[src/rtl/ro_puf_challenge_sequencer.sv]
// Sequences one RO PUF response extraction: walks RESP_BITS consecutive challenges
// through the scrambler, times each RO counting window and resolves one bit per challenge.
module ro_puf_challenge_sequencer #(
  parameter int unsigned RESP_BITS   = 16,
  parameter int unsigned SCR_LAT     = 2,
  parameter int unsigned MEAS_CYCLES = 1024,
  parameter int unsigned CNT_W       = 16
) (
  input  logic                 clk,
  input  logic                 rst,
  input  logic                 start,
  input  logic                 abort,
  input  logic [7:0]           base_challenge,
  output logic [7:0]           scr_challenge,
  input  logic [7:0]           scr_out,
  output logic [7:0]           ro_sel,
  output logic                 cnt_clr,
  output logic                 ro_en,
  input  logic [CNT_W-1:0]     cnt_a,
  input  logic [CNT_W-1:0]     cnt_b,
  output logic                 busy,
  output logic [RESP_BITS-1:0] response,
  output logic                 resp_valid,
  output logic                 unstable
);

  localparam int unsigned IDX_W   = $clog2(RESP_BITS);
  localparam int unsigned TMR_MAX = (MEAS_CYCLES > SCR_LAT) ? MEAS_CYCLES : SCR_LAT;
  localparam int unsigned TMR_W   = (TMR_MAX > 1) ? $clog2(TMR_MAX) : 1;

  typedef enum logic [2:0] {
    S_IDLE,
    S_LOAD,
    S_CLEAR,
    S_MEASURE,
    S_SETTLE,
    S_COMPARE,
    S_DONE
  } state_t;

  state_t                 state_q, state_d;
  logic [TMR_W-1:0]       tmr_q, tmr_d;
  logic [IDX_W-1:0]       idx_q, idx_d;
  logic [7:0]             base_q, base_d;
  logic [7:0]             scr_d;
  logic [7:0]             ro_sel_d;
  logic [RESP_BITS-1:0]   resp_d;
  logic                   unstable_d;
  logic                   cnt_clr_d;
  logic                   ro_en_d;
  logic                   busy_d;
  logic                   resp_valid_d;

  // State, datapath and output registers; outputs are decoded from the next state.
  always_ff @(posedge clk or posedge rst) begin
    if (rst) begin
      state_q       <= S_IDLE;
      tmr_q         <= '0;
      idx_q         <= '0;
      base_q        <= '0;
      scr_challenge <= '0;
      ro_sel        <= '0;
      response      <= '0;
      unstable      <= 1'b0;
      cnt_clr       <= 1'b0;
      ro_en         <= 1'b0;
      busy          <= 1'b0;
      resp_valid    <= 1'b0;
    end else begin
      state_q       <= state_d;
      tmr_q         <= tmr_d;
      idx_q         <= idx_d;
      base_q        <= base_d;
      scr_challenge <= scr_d;
      ro_sel        <= ro_sel_d;
      response      <= resp_d;
      unstable      <= unstable_d;
      cnt_clr       <= cnt_clr_d;
      ro_en         <= ro_en_d;
      busy          <= busy_d;
      resp_valid    <= resp_valid_d;
    end
  end

  // Next-state and next-output logic.
  always_comb begin
    state_d    = state_q;
    tmr_d      = tmr_q;
    idx_d      = idx_q;
    base_d     = base_q;
    scr_d      = scr_challenge;
    ro_sel_d   = ro_sel;
    resp_d     = response;
    unstable_d = unstable;

    case (state_q)
      S_IDLE: begin
        if (start && !abort) begin
          base_d     = base_challenge;
          idx_d      = '0;
          resp_d     = '0;
          unstable_d = 1'b0;
          scr_d      = base_challenge;
          tmr_d      = TMR_W'(SCR_LAT - 1);
          state_d    = S_LOAD;
        end
      end
      S_LOAD: begin
        if (tmr_q == '0) begin
          state_d = S_CLEAR;
        end else begin
          tmr_d = tmr_q - TMR_W'(1);
        end
      end
      S_CLEAR: begin
        ro_sel_d = scr_out;
        tmr_d    = TMR_W'(MEAS_CYCLES - 1);
        state_d  = S_MEASURE;
      end
      S_MEASURE: begin
        if (tmr_q == '0) begin
          state_d = S_SETTLE;
        end else begin
          tmr_d = tmr_q - TMR_W'(1);
        end
      end
      S_SETTLE: begin
        state_d = S_COMPARE;
      end
      S_COMPARE: begin
        resp_d[idx_q] = (cnt_a > cnt_b);
        if (cnt_a == cnt_b) begin
          unstable_d = 1'b1;
        end
        if (idx_q == IDX_W'(RESP_BITS - 1)) begin
          state_d = S_DONE;
        end else begin
          idx_d   = idx_q + IDX_W'(1);
          scr_d   = base_q + 8'(idx_q) + 8'd1;
          tmr_d   = TMR_W'(SCR_LAT - 1);
          state_d = S_LOAD;
        end
      end
      S_DONE: begin
        state_d = S_IDLE;
      end
      default: begin
        state_d = S_IDLE;
      end
    endcase

    // Abort discards any partial result so nothing half-measured leaks out.
    if (abort && (state_q != S_IDLE)) begin
      state_d    = S_IDLE;
      idx_d      = '0;
      resp_d     = '0;
      unstable_d = 1'b0;
    end

    cnt_clr_d    = (state_d == S_CLEAR);
    ro_en_d      = (state_d == S_MEASURE);
    busy_d       = (state_d != S_IDLE);
    resp_valid_d = (state_d == S_DONE);
  end

endmodule

[config.mk]
export PLATFORM = ihp-sg13g2
export DESIGN_NAME = ro_puf_challenge_sequencer
export DESIGN_NICKNAME = d
export VERILOG_FILES = /design/src/rtl/ro_puf_challenge_sequencer.sv
export SDC_FILE = /design/constraint.sdc
export NUM_CORES = 1
export LEC_CHECK = 0
export CAP_MARGIN = 40
export CORE_UTILIZATION = 30
export CTS_CLUSTER_DIAMETER = 40
export DETAILED_ROUTE_END_ITERATION = 7
export DONT_BUFFER_PORTS = 1
export PLACE_DENSITY = 0.47
export SETUP_SLACK_MARGIN = 0.02
export SLEW_MARGIN = 15
export SYNTH_ARGS = -nofsm -noshare
export SYNTH_HDL_FRONTEND = slang
export SYNTH_SLANG_ARGS = --single-unit
[constraint.sdc]
create_clock -name clk -period 1.4 [get_ports clk]
set_input_delay 0.14 -clock clk [delete_from_list [all_inputs] [get_ports clk]]
set_output_delay 0.14 -clock clk [all_outputs]
set_load 0.02 [all_outputs]
# Word-level counts from Yosys, hierarchy flattened
# Cells that the tools add are included.
# totals
reg_bits	62
input_bits	52
out_inout_bits	37
word_cells	80
# op_classes
n_addsub	4
order_cmp	3
eq_ne	16
n_mux	27
n_reduce_logical	18
# op_table
op	n
$pmux 10 s4	1
$mux 16	2
$pmux 16 s2	1
$mux 10	3
$pmux 3 s6	1
$bwmux 16	1
$eq 16x16->1	1
$gt 16x16->1	1
$mux 8	2
$pmux 8 s2	1
$mux 3	5
$eq 3x2->1 const B	4
$mux 4	3
$logic_not 10->1	1
$sub 10x1->10 const B	1
$eq 3x3->1 const B	3
$ne 3x3->1 const B	3
$reduce_and 3->1	3
$reduce_bool 3->1	3
$add 8x1->8 const B	1
$add 8x4->8	1
$pmux 4 s2	1
$ne 2x2->1 const B	3
$lt 4x5->1 const B	1
other kinds (15)	21

# Longest topological paths before layout
# Gate-level depths: netlist (run 1).
# logic_depth
word_depth	7
mapped_depth	10
ltp_nobuf	7

# Worst setup path after synthesis (run 1)
# Ideal clock, no wire load.
# synth_path
path_kind	register to register
start	register tmr_q[0]
end	register tmr_q[1]
setup_ns	0.129
arrival_ns	1.061
required_ns	1.271
slack_ns	0.210
stages_incl_launch_ff	9
n_path_buf	2
period_less_slack_ns	1.190
cell_sequence	dfrbpq_1 > nor3_2 > nand4_1 > nor3_2 > a21o_2 > buf_8 > buf_16 > o21ai_1 > o21ai_1
# synth_between
elab_chain_len	3
word_cells_on_any_way	6
classes_between	1 x add/sub; 1 x eq/ne; 2 x mux; 2 x reduce/logical
# synth_rtl
element	line_no	source
start: declaration	42	logic [TMR_W-1:0] tmr_q, tmr_d;
start signal: assignment	71	tmr_q <= tmr_d;
$sub 10x1->10 / $logic_not 10->1 (equally long branches)	n/a	
$mux 10 / $ne 2x2->1 (equally long branches)	n/a	
$pmux 10 s4 / $reduce_and 4->1 (equally long branches)	n/a	
# Parallel ways exist; a longest one is shown, timed or not. The select of a mux whose other input is x is not followed.
# A chain may end at the register's enable or synchronous reset.

# Worst setup path in the final report (run 1)
# layout_path
start	register state_q[1]
end	register response[0]
# layout_between
elab_chain_len	4
word_cells_on_any_way	9
classes_between	2 x eq/ne; 2 x mux; 5 x reduce/logical
# layout_rtl
element	line_no	source
start: declaration	41	state_t state_q, state_d;
start signal: assignment	70	state_q <= state_d;
$reduce_bool 3->1	153	if (abort && (state_q != S_IDLE)) begin
$logic_and 1x1->1	153	
$ne 3x3->1 (no source line) / $reduce_bool 3->1 (equally long branches)	n/a	
$reduce_and 2->1 (no source line)	n/a	
end signal: assignment	76	response <= resp_d;
end: declaration	22	output logic [RESP_BITS-1:0] response,
# Parallel ways exist; a longest one is shown, timed or not.

==> results.py, run 1 <==
metrics = {
    "status": {
        "status": "finished, violations left",
        "violations": "max-fanout violations",
    },
    "global_routing": {
        "track_usage_pct": 5.58,
        "use_metal2_pct": 12.9,
        "use_metal3_pct": 9.70,
        "grt_use_metal4_pct": 0,
        "grt_max_degree": 17,
        "grt_pass1_wl_um": 20900,
        "antenna_found_initial": 0,
        "grt_remaining_overflow": 0,
        "busiest_layer": "Metal2",
        "grt_pass1_vias": 3199,
    },
    "placement": {
        "postPlaceCellArea_um2": 6650,
        "hpwlAfterDp_um": 10400,
        "placement.io_buffers": 0,
        "gp_congestion": 0.581,
    },
    "logic_synthesis": {
        "ys_seq_area_share_pct": 46.1,
        "synth_fp_nets": 461,
        "synth_area_leaders": "dfrbpq_1, o21ai_1, mux2_1",
        "synth_common_cells": "o21ai_1, dfrbpq_1, nand2_1",
        "yosysUniqueCellTypes": 36,
        "ys.flop_type": "dfrbpq_1",
        "synth-seq-cells": 62,
        "synth_area_um2": 6590,
        "avgSynthCellArea_um2": 16.1,
        "yosys.area.top_type_share_pct": 46.1,
        "yosys.area.top_type": "dfrbpq_1",
        "yosys_warnings": 1,
        "yosysMostFrequentCell": "o21ai_1",
        "syn_inst": 409,
    },
    "clock_network": {
        "clkSlewWorstSetupHoldPaths_ns": 0.03,
        "clockRootBuffer": "buf_8",
        "clk_latency_ns": 0.29,
        "h-tree-depth": 4,
        "cts_inserted_buffers": 17,
        "cts_buffer_depth": 2,
        "cts.sinks": 62,
        "cts_tree": "done",
    },
    "sta": {
        "rsz0062_at_grt": "yes",
        "drv_fanout": 1,
        "tightest_slew_ns": 0.233,
        "hold_slack_ns": 0.0122,
        "drv_slew": 0,
        "fmax_mhz": 767,
        "finClkSkew_ns": 0.00506,
        "setup_viol_count_final": 0,
        "relSlewSlack_pct": 90.7,
        "timing.final.hold_violations": 0,
        "tns_ns": 0,
        "min_period_over_period_pct": 93.1,
        "layout_min_cycle_time_ns": 1.30,
    },
    "cells_and_area": {
        "final_util_pct": 36.2,
        "drive_gt1_share_pct": 8.53,
        "final_nets": 521,
        "design_area_um2": 7700,
        "antenna_cells": 0,
        "syn_to_final_growth_pct": 16.8,
        "n_fill_cell": 1367,
        "ff_latch_area_um2": 3040,
        "multiInputGateArea_um2": 3130,
    },
    "setup_path": {
        "start_kind": "flip-flop",
        "cp_top_family": "simple AND/OR/NAND/NOR gates",
        "max_stage_delay_ns": 0.22,
        "critPathArrivalTime_ns": 1.46,
        "cp_slowest_cell": "dfrbpq_1",
        "path_depth": 8,
        "critPathMaxFanout": 7,
        "crit_chain": "buf_1 -> nor2b_1 -> o21ai_1 -> and3_1 -> nor2_2 -> buf_1 -> nand3b_1 -> o21ai_1",
        "cp.buffers_inverters": 2,
        "critPathRequiredTime_ns": 1.56,
        "path_class": "reg2reg",
        "end_kind": "flip-flop",
        "reg2reg_depth": 8,
    },
    "floorplan": {
        "die_w_um": 183,
        "dieArea_um2": 33600,
        "core_area_um2": 21200,
        "die_h_um": 183,
        "initial_core_util_pct": 31.0,
        "ios": 89,
        "rows": 38,
        "tapCellCount": 0,
    },
    "detailed_routing": {
        "routedWlPerCell_um": 28.2,
        "wirelength_um": 13200,
        "drt_iter0_drc": 150,
        "drc": 0,
        "drtAntennaViolNets": 0,
        "via_per_inst": 6.34,
        "dr.pass1.iters": 5,
        "vias": 2975,
    },
    "flow_run": {
        "drv_cap": 0,
    },
    "power": {
        "powerDensity_nw_per_um2": 904,
        "p_leak_nw": 891,
        "ir_drop_uv": 8050,
    },
    "min_path": {
        "worstHoldPathCells": 2,
        "hold_path.class": "in2reg",
    },
}
[what timing repair did]
item | 4_1_cts | 5_1_grt
setup buffers | 0 | 3
hold buffers | 16 | 0
resized for setup | 0 | 2
hold endpoints to repair | 22 | 0
endpoints found under the setup margin | 0 | 16
[worst reg2reg max path: stages (launching register included)]
cell and delay [ns]:
dfrbpq_1 0.22, buf_1 0.17, nor2b_1 0.06, o21ai_1 0.11, and3_1 0.22, nor2_2 0.09
buf_1 0.13, nand3b_1 0.12, o21ai_1 0.05
[power by group]
part | total [W] | internal [W] | switching [W]
sequential | 0.00339 | 0.00303 | 0.000352
clock | 0.00235 | 0.00171 | 0.000643
combinational | 0.00122 | 0.000591 | 0.000629
total | 0.00696 | 0.00534 | 0.00162
[flip-flops by register name, summed over array words and instances (netlist names), 3 cells and up]
register	flops
ro_sel	8
idx_q	4
response	16
scr_challenge	8
state_q	3
base_q	8
tmr_q	10
[cells in the final DEF, fill, tap and decap left out, types with 7 or more instances in the layout]
master	n
o21ai_1	63
nor2_1	31
nand2_1	34
buf_1	42
dlygate4sd3_1	16
and2_1	7
inv_1	26
nand3_1	8
buf_16	16
xnor2_1	13
xor2_1	12
dfrbpq_1	62
mux2_1	18
nor2b_1	10
a21oi_1	26
nand2b_1	12
nand3b_1	14
[worst paths after layout]
check                           start          end  slack, ns
setup / recovery           state_q[1]  response[0]        0.1
hold / removal                  abort   state_q[1]       0.01
setup reg to reg           state_q[1]  response[0]        0.1
hold reg to reg             base_q[4]    base_q[4]       0.31
max in group asynchronous         rst  response[3]       0.94
min in group asynchronous         rst    ro_sel[6]       0.04
[metrics by stage]
stage | setup slack [ns] | instances | power [W]
2_1_floorplan | 0.210 | 409 | 0.00440
3_3_place_gp | 0.0998 | 431 | 0.00459
3_5_place_dp | 0.0609 | 431 | 0.00459
4_1_cts | 0.0916 | 466 | 0.00702
5_1_grt | 0.0120 | 469 | 0.00731
6_report | 0.0969 | 469 | 0.00696
[layout make-up]
cell class                 instances  area share, %
inverter                          25           1.79
clock buffer                      17           9.74
timing repair buffer              63           8.20
sequential                        62           39.5
clock inverter                     2          0.141
multi-input combinational        300           40.7
[cells by family after synthesis]
group | after synthesis | synth area share [%]
DFF | 62 | 46.1
and+or+nand+nor | 156 | 22.2
AOI/OAI and AO/OA | 100 | 14.5
muxes | 19 | 5.26
xor gates and xnor gates | 25 | 5.51
buffers and inverters | 47 | 6.44
[routing by layer]
| metal | routed length [um] | up-vias |
|---|---|---|
| Metal1 | - | 1570 |
| Metal4 | 87 | 0 |
| Metal2 | 6660 | 1383 |
| Metal5 | 0 | - |
| Metal3 | 6460 | 22 |
Power figures use the tool's default switching activity.
==> run 2: changes to the inputs <==
--- a/config.mk
+++ b/config.mk
@@ -5,6 +5,7 @@
 export SDC_FILE = /design/constraint.sdc
 export NUM_CORES = 1
 export LEC_CHECK = 0
+export ABC_AREA = 1
 export CAP_MARGIN = 40
 export CORE_UTILIZATION = 30
 export CTS_CLUSTER_DIAMETER = 40
@@ -12,7 +13,7 @@
 export DONT_BUFFER_PORTS = 1
 export PLACE_DENSITY = 0.47
 export SETUP_SLACK_MARGIN = 0.02
-export SLEW_MARGIN = 15
+export SLEW_MARGIN = 20
 export SYNTH_ARGS = -nofsm -noshare
 export SYNTH_HDL_FRONTEND = slang
 export SYNTH_SLANG_ARGS = --single-unit
==> run 2 against run 1 <==
The flow still finishes with violations (max-fanout violations). Total power increased by 5.6%. Fmax is 3.2% lower. Setup slack worse by 0.042 ns. Non-clock buffer count rose by 3. Critical path depth grew 3. Synthesized area decreased by 4.7%. Sequential cell count unchanged. First-iteration DRC count fell by 30%. Cell area down 0.14%. Combinational power rose by 19%. Critical path type unchanged. Critical endpoint is now tmr_q[3]. Largest cell class is now flip-flops and latches. Largest power group unchanged.
==> results.py, run 2 <==
metrics = {
    "min_path": {
        "hp-start": "base_challenge[6]",
        "worstHoldPathCells": 4,
        "hold_path.class": "in2reg",
    },
    "logic_synthesis": {
        "synth_common_cells": "nand2_1, dfrbpq_1, nor2_1",
        "ys.flop_type": "dfrbpq_1",
        "yosys.area.top_type": "dfrbpq_1",
        "synth-seq-cells": 62,
        "ys_seq_area_share_pct": 48.4,
        "synth_fp_nets": 495,
        "synth_area_um2": 6280,
        "synth_area_leaders": "dfrbpq_1, nand2_1, nor2_1",
        "avgSynthCellArea_um2": 14.2,
        "yosysMostFrequentCell": "nand2_1",
        "yosys_warnings": 1,
        "yosys.area.top_type_share_pct": 48.4,
        "syn_inst": 443,
        "yosysUniqueCellTypes": 25,
    },
    "sta": {
        "min_period_over_period_pct": 96.1,
        "setup_viol_count_final": 0,
        "finClkSkew_ns": 0.0103,
        "rsz0062_at_grt": "yes",
        "drv_slew": 0,
        "layout_min_cycle_time_ns": 1.35,
        "relSlewSlack_pct": 89.2,
        "fmax_mhz": 743,
        "setup_ws_ns": 0.0544,
        "drv_fanout": 1,
        "hold_slack_ns": 0.0445,
        "timing.final.hold_violations": 0,
        "tightest_slew_ns": 0.270,
    },
    "placement": {
        "gp_congestion": 0.568,
        "placedCellCount": 478,
        "pre_cts_ws_ns": 0.0317,
        "hpwlAfterDp_um": 9900,
        "postPlaceCellArea_um2": 6580,
        "placement.io_buffers": 0,
    },
    "global_routing": {
        "grt_pass1_vias": 3217,
        "antenna_found_initial": 0,
        "track_usage_pct": 5.54,
        "grt_pass1_wl_um": 20000,
        "grt_remaining_overflow": 0,
        "grt_max_degree": 17,
    },
    "status": {
        "violations": "max-fanout violations",
        "status": "finished, violations left",
    },
    "clock_network": {
        "h-tree-depth": 4,
        "cts_tree": "done",
        "cts_buffer_depth": 2,
        "cts.sinks": 62,
        "clockRootBuffer": "buf_8",
        "cts_inserted_buffers": 17,
        "clk_latency_ns": 0.29,
        "clkSlewWorstSetupHoldPaths_ns": 0.03,
    },
    "floorplan": {
        "die_w_um": 180,
        "tapCellCount": 0,
        "die_h_um": 180,
        "initial_core_util_pct": 31.2,
        "dieArea_um2": 32300,
        "rows": 37,
        "ios": 89,
        "core_area_um2": 20100,
    },
    "detailed_routing": {
        "via_per_inst": 5.75,
        "wirelength_um": 12700,
        "vias": 2980,
        "drc": 0,
        "routedWlPerCell_um": 24.5,
        "drt_iter0_drc": 105,
        "dr.pass1.iters": 4,
        "drtAntennaViolNets": 0,
    },
    "setup_path": {
        "path_class": "reg2reg",
        "start_kind": "flip-flop",
        "critPathRequiredTime_ns": 1.56,
        "reg2reg_depth": 11,
        "end_kind": "flip-flop",
        "critPathArrivalTime_ns": 1.50,
        "timing.rr.start": "tmr_q[1]",
        "critPathLaunch": "tmr_q[1]",
        "critPathMaxFanout": 8,
    },
    "flow_run": {
        "drv_cap": 0,
    },
    "power": {
        "power_w": 0.00735,
        "p_leak_nw": 826,
        "ir_drop_uv": 14100,
        "powerDensity_nw_per_um2": 957,
    },
    "cells_and_area": {
        "largest_reg_flops": 16,
        "drive_gt1_share_pct": 9.85,
        "final_nets": 570,
        "final_common_cell": "nand2_1",
        "instances_no_fill": 518,
        "final_cell_mix": "nand2_1, inv_1, nor2_1, dfrbpq_1",
        "n_fill_cell": 1272,
        "syn_to_final_growth_pct": 22.4,
        "regMostFlops": "response",
        "antenna_cells": 0,
        "design_area_um2": 7690,
        "largest_registers": "response: 16 flops, tmr_q: 10 flops",
    },
}
==> run 2: cell types whose count changed in the layout (fill, tap and decap cells not counted), moves of 7 or more <==
cell / previous run / this run
and2_1: 7 / 0
nor2_1: 31 / 58
nand2_2: 3 / 13
xor2_1: 12 / 4
a21oi_1: 26 / 34
nand3b_1: 14 / 2
o21ai_1: 63 / 43
inv_1: 26 / 59
nand2_1: 34 / 67
nand3_1: 8 / 27
==> run 2: layer usage <==
metal   GRT usage (%)  wire [um]
Metal5              0          0
Metal3           10.0       6330
Metal4              0         57
Metal2           12.3       6300
==> run 2: worst paths after layout <==
check	to	slack [ns]
setup / recovery	tmr_q[3]	0.05
hold / removal	scr_challenge[6]	0.04
setup reg to reg	tmr_q[3]	0.05
hold reg to reg	tmr_q[8]	0.29
max in group asynchronous	state_q[0]	0.90
min in group asynchronous	resp_valid	0.05
==> run 2: logic make-up after synthesis <==
kind of cell	after synthesis	share of synthesized area [%]
AO/OA/AOI/OAI	87	12.9
XOR/XNOR	11	2.54
buffers and inverters	69	6.59
flip-flops	62	48.4
multiplexers	13	3.76
AND/OR/NAND/NOR	201	25.9
==> run 2: power breakdown <==
| part | internal (W) | total, W | switching (W) |
|---|---|---|---|
| combinational | 0.000669 | 0.00145 | 0.000785 |
| sequential | 0.00315 | 0.00354 | 0.000388 |
| clock | 0.00171 | 0.00236 | 0.000652 |
==> run 2: cell type report <==
cell class | count | area [um2] | share of cell area, %
flip-flops and latches | 62 | 3040 | 39.6
clock buffers | 17 | 749 | 9.75
clock inverters | 2 | 10.9 | 0.142
repair buffers | 66 | 686 | 8.92
multi-input cells | 312 | 2870 | 37.3
inverters | 59 | 325 | 4.23
==> run 2: critical path, stage by stage (launching register included) <==
cell      delay, ns
dfrbpq_2       0.18
nor2_2         0.07
nand3_1        0.11
or2_1          0.14
nor4_2         0.20
nand2_2        0.10
nor2_2         0.10
nand2_2        0.07
nand2_2        0.06
buf_8          0.10
nand2_1        0.05
o21ai_1        0.04
==> run 2: metrics by stage <==
stage | TNS [ns] | utilization, %
after global placement | 0 | 32.6
after floorplan | 0 | -
after detailed placement | 0 | 32.6
after global routing | -0.918 | 38.2
after CTS | 0 | 37.7
final | 0 | 38.2
==> run 2: timing repair <==
| item | 4_1_cts | 5_1_grt |
|---|---|---|
| hold endpoints to repair | 21 | 0 |
| hold buffers | 16 | 0 |
| setup endpoints to repair | 0 | 30 |
| gates resized for setup | 0 | 17 |
| setup buffers | 0 | 5 |
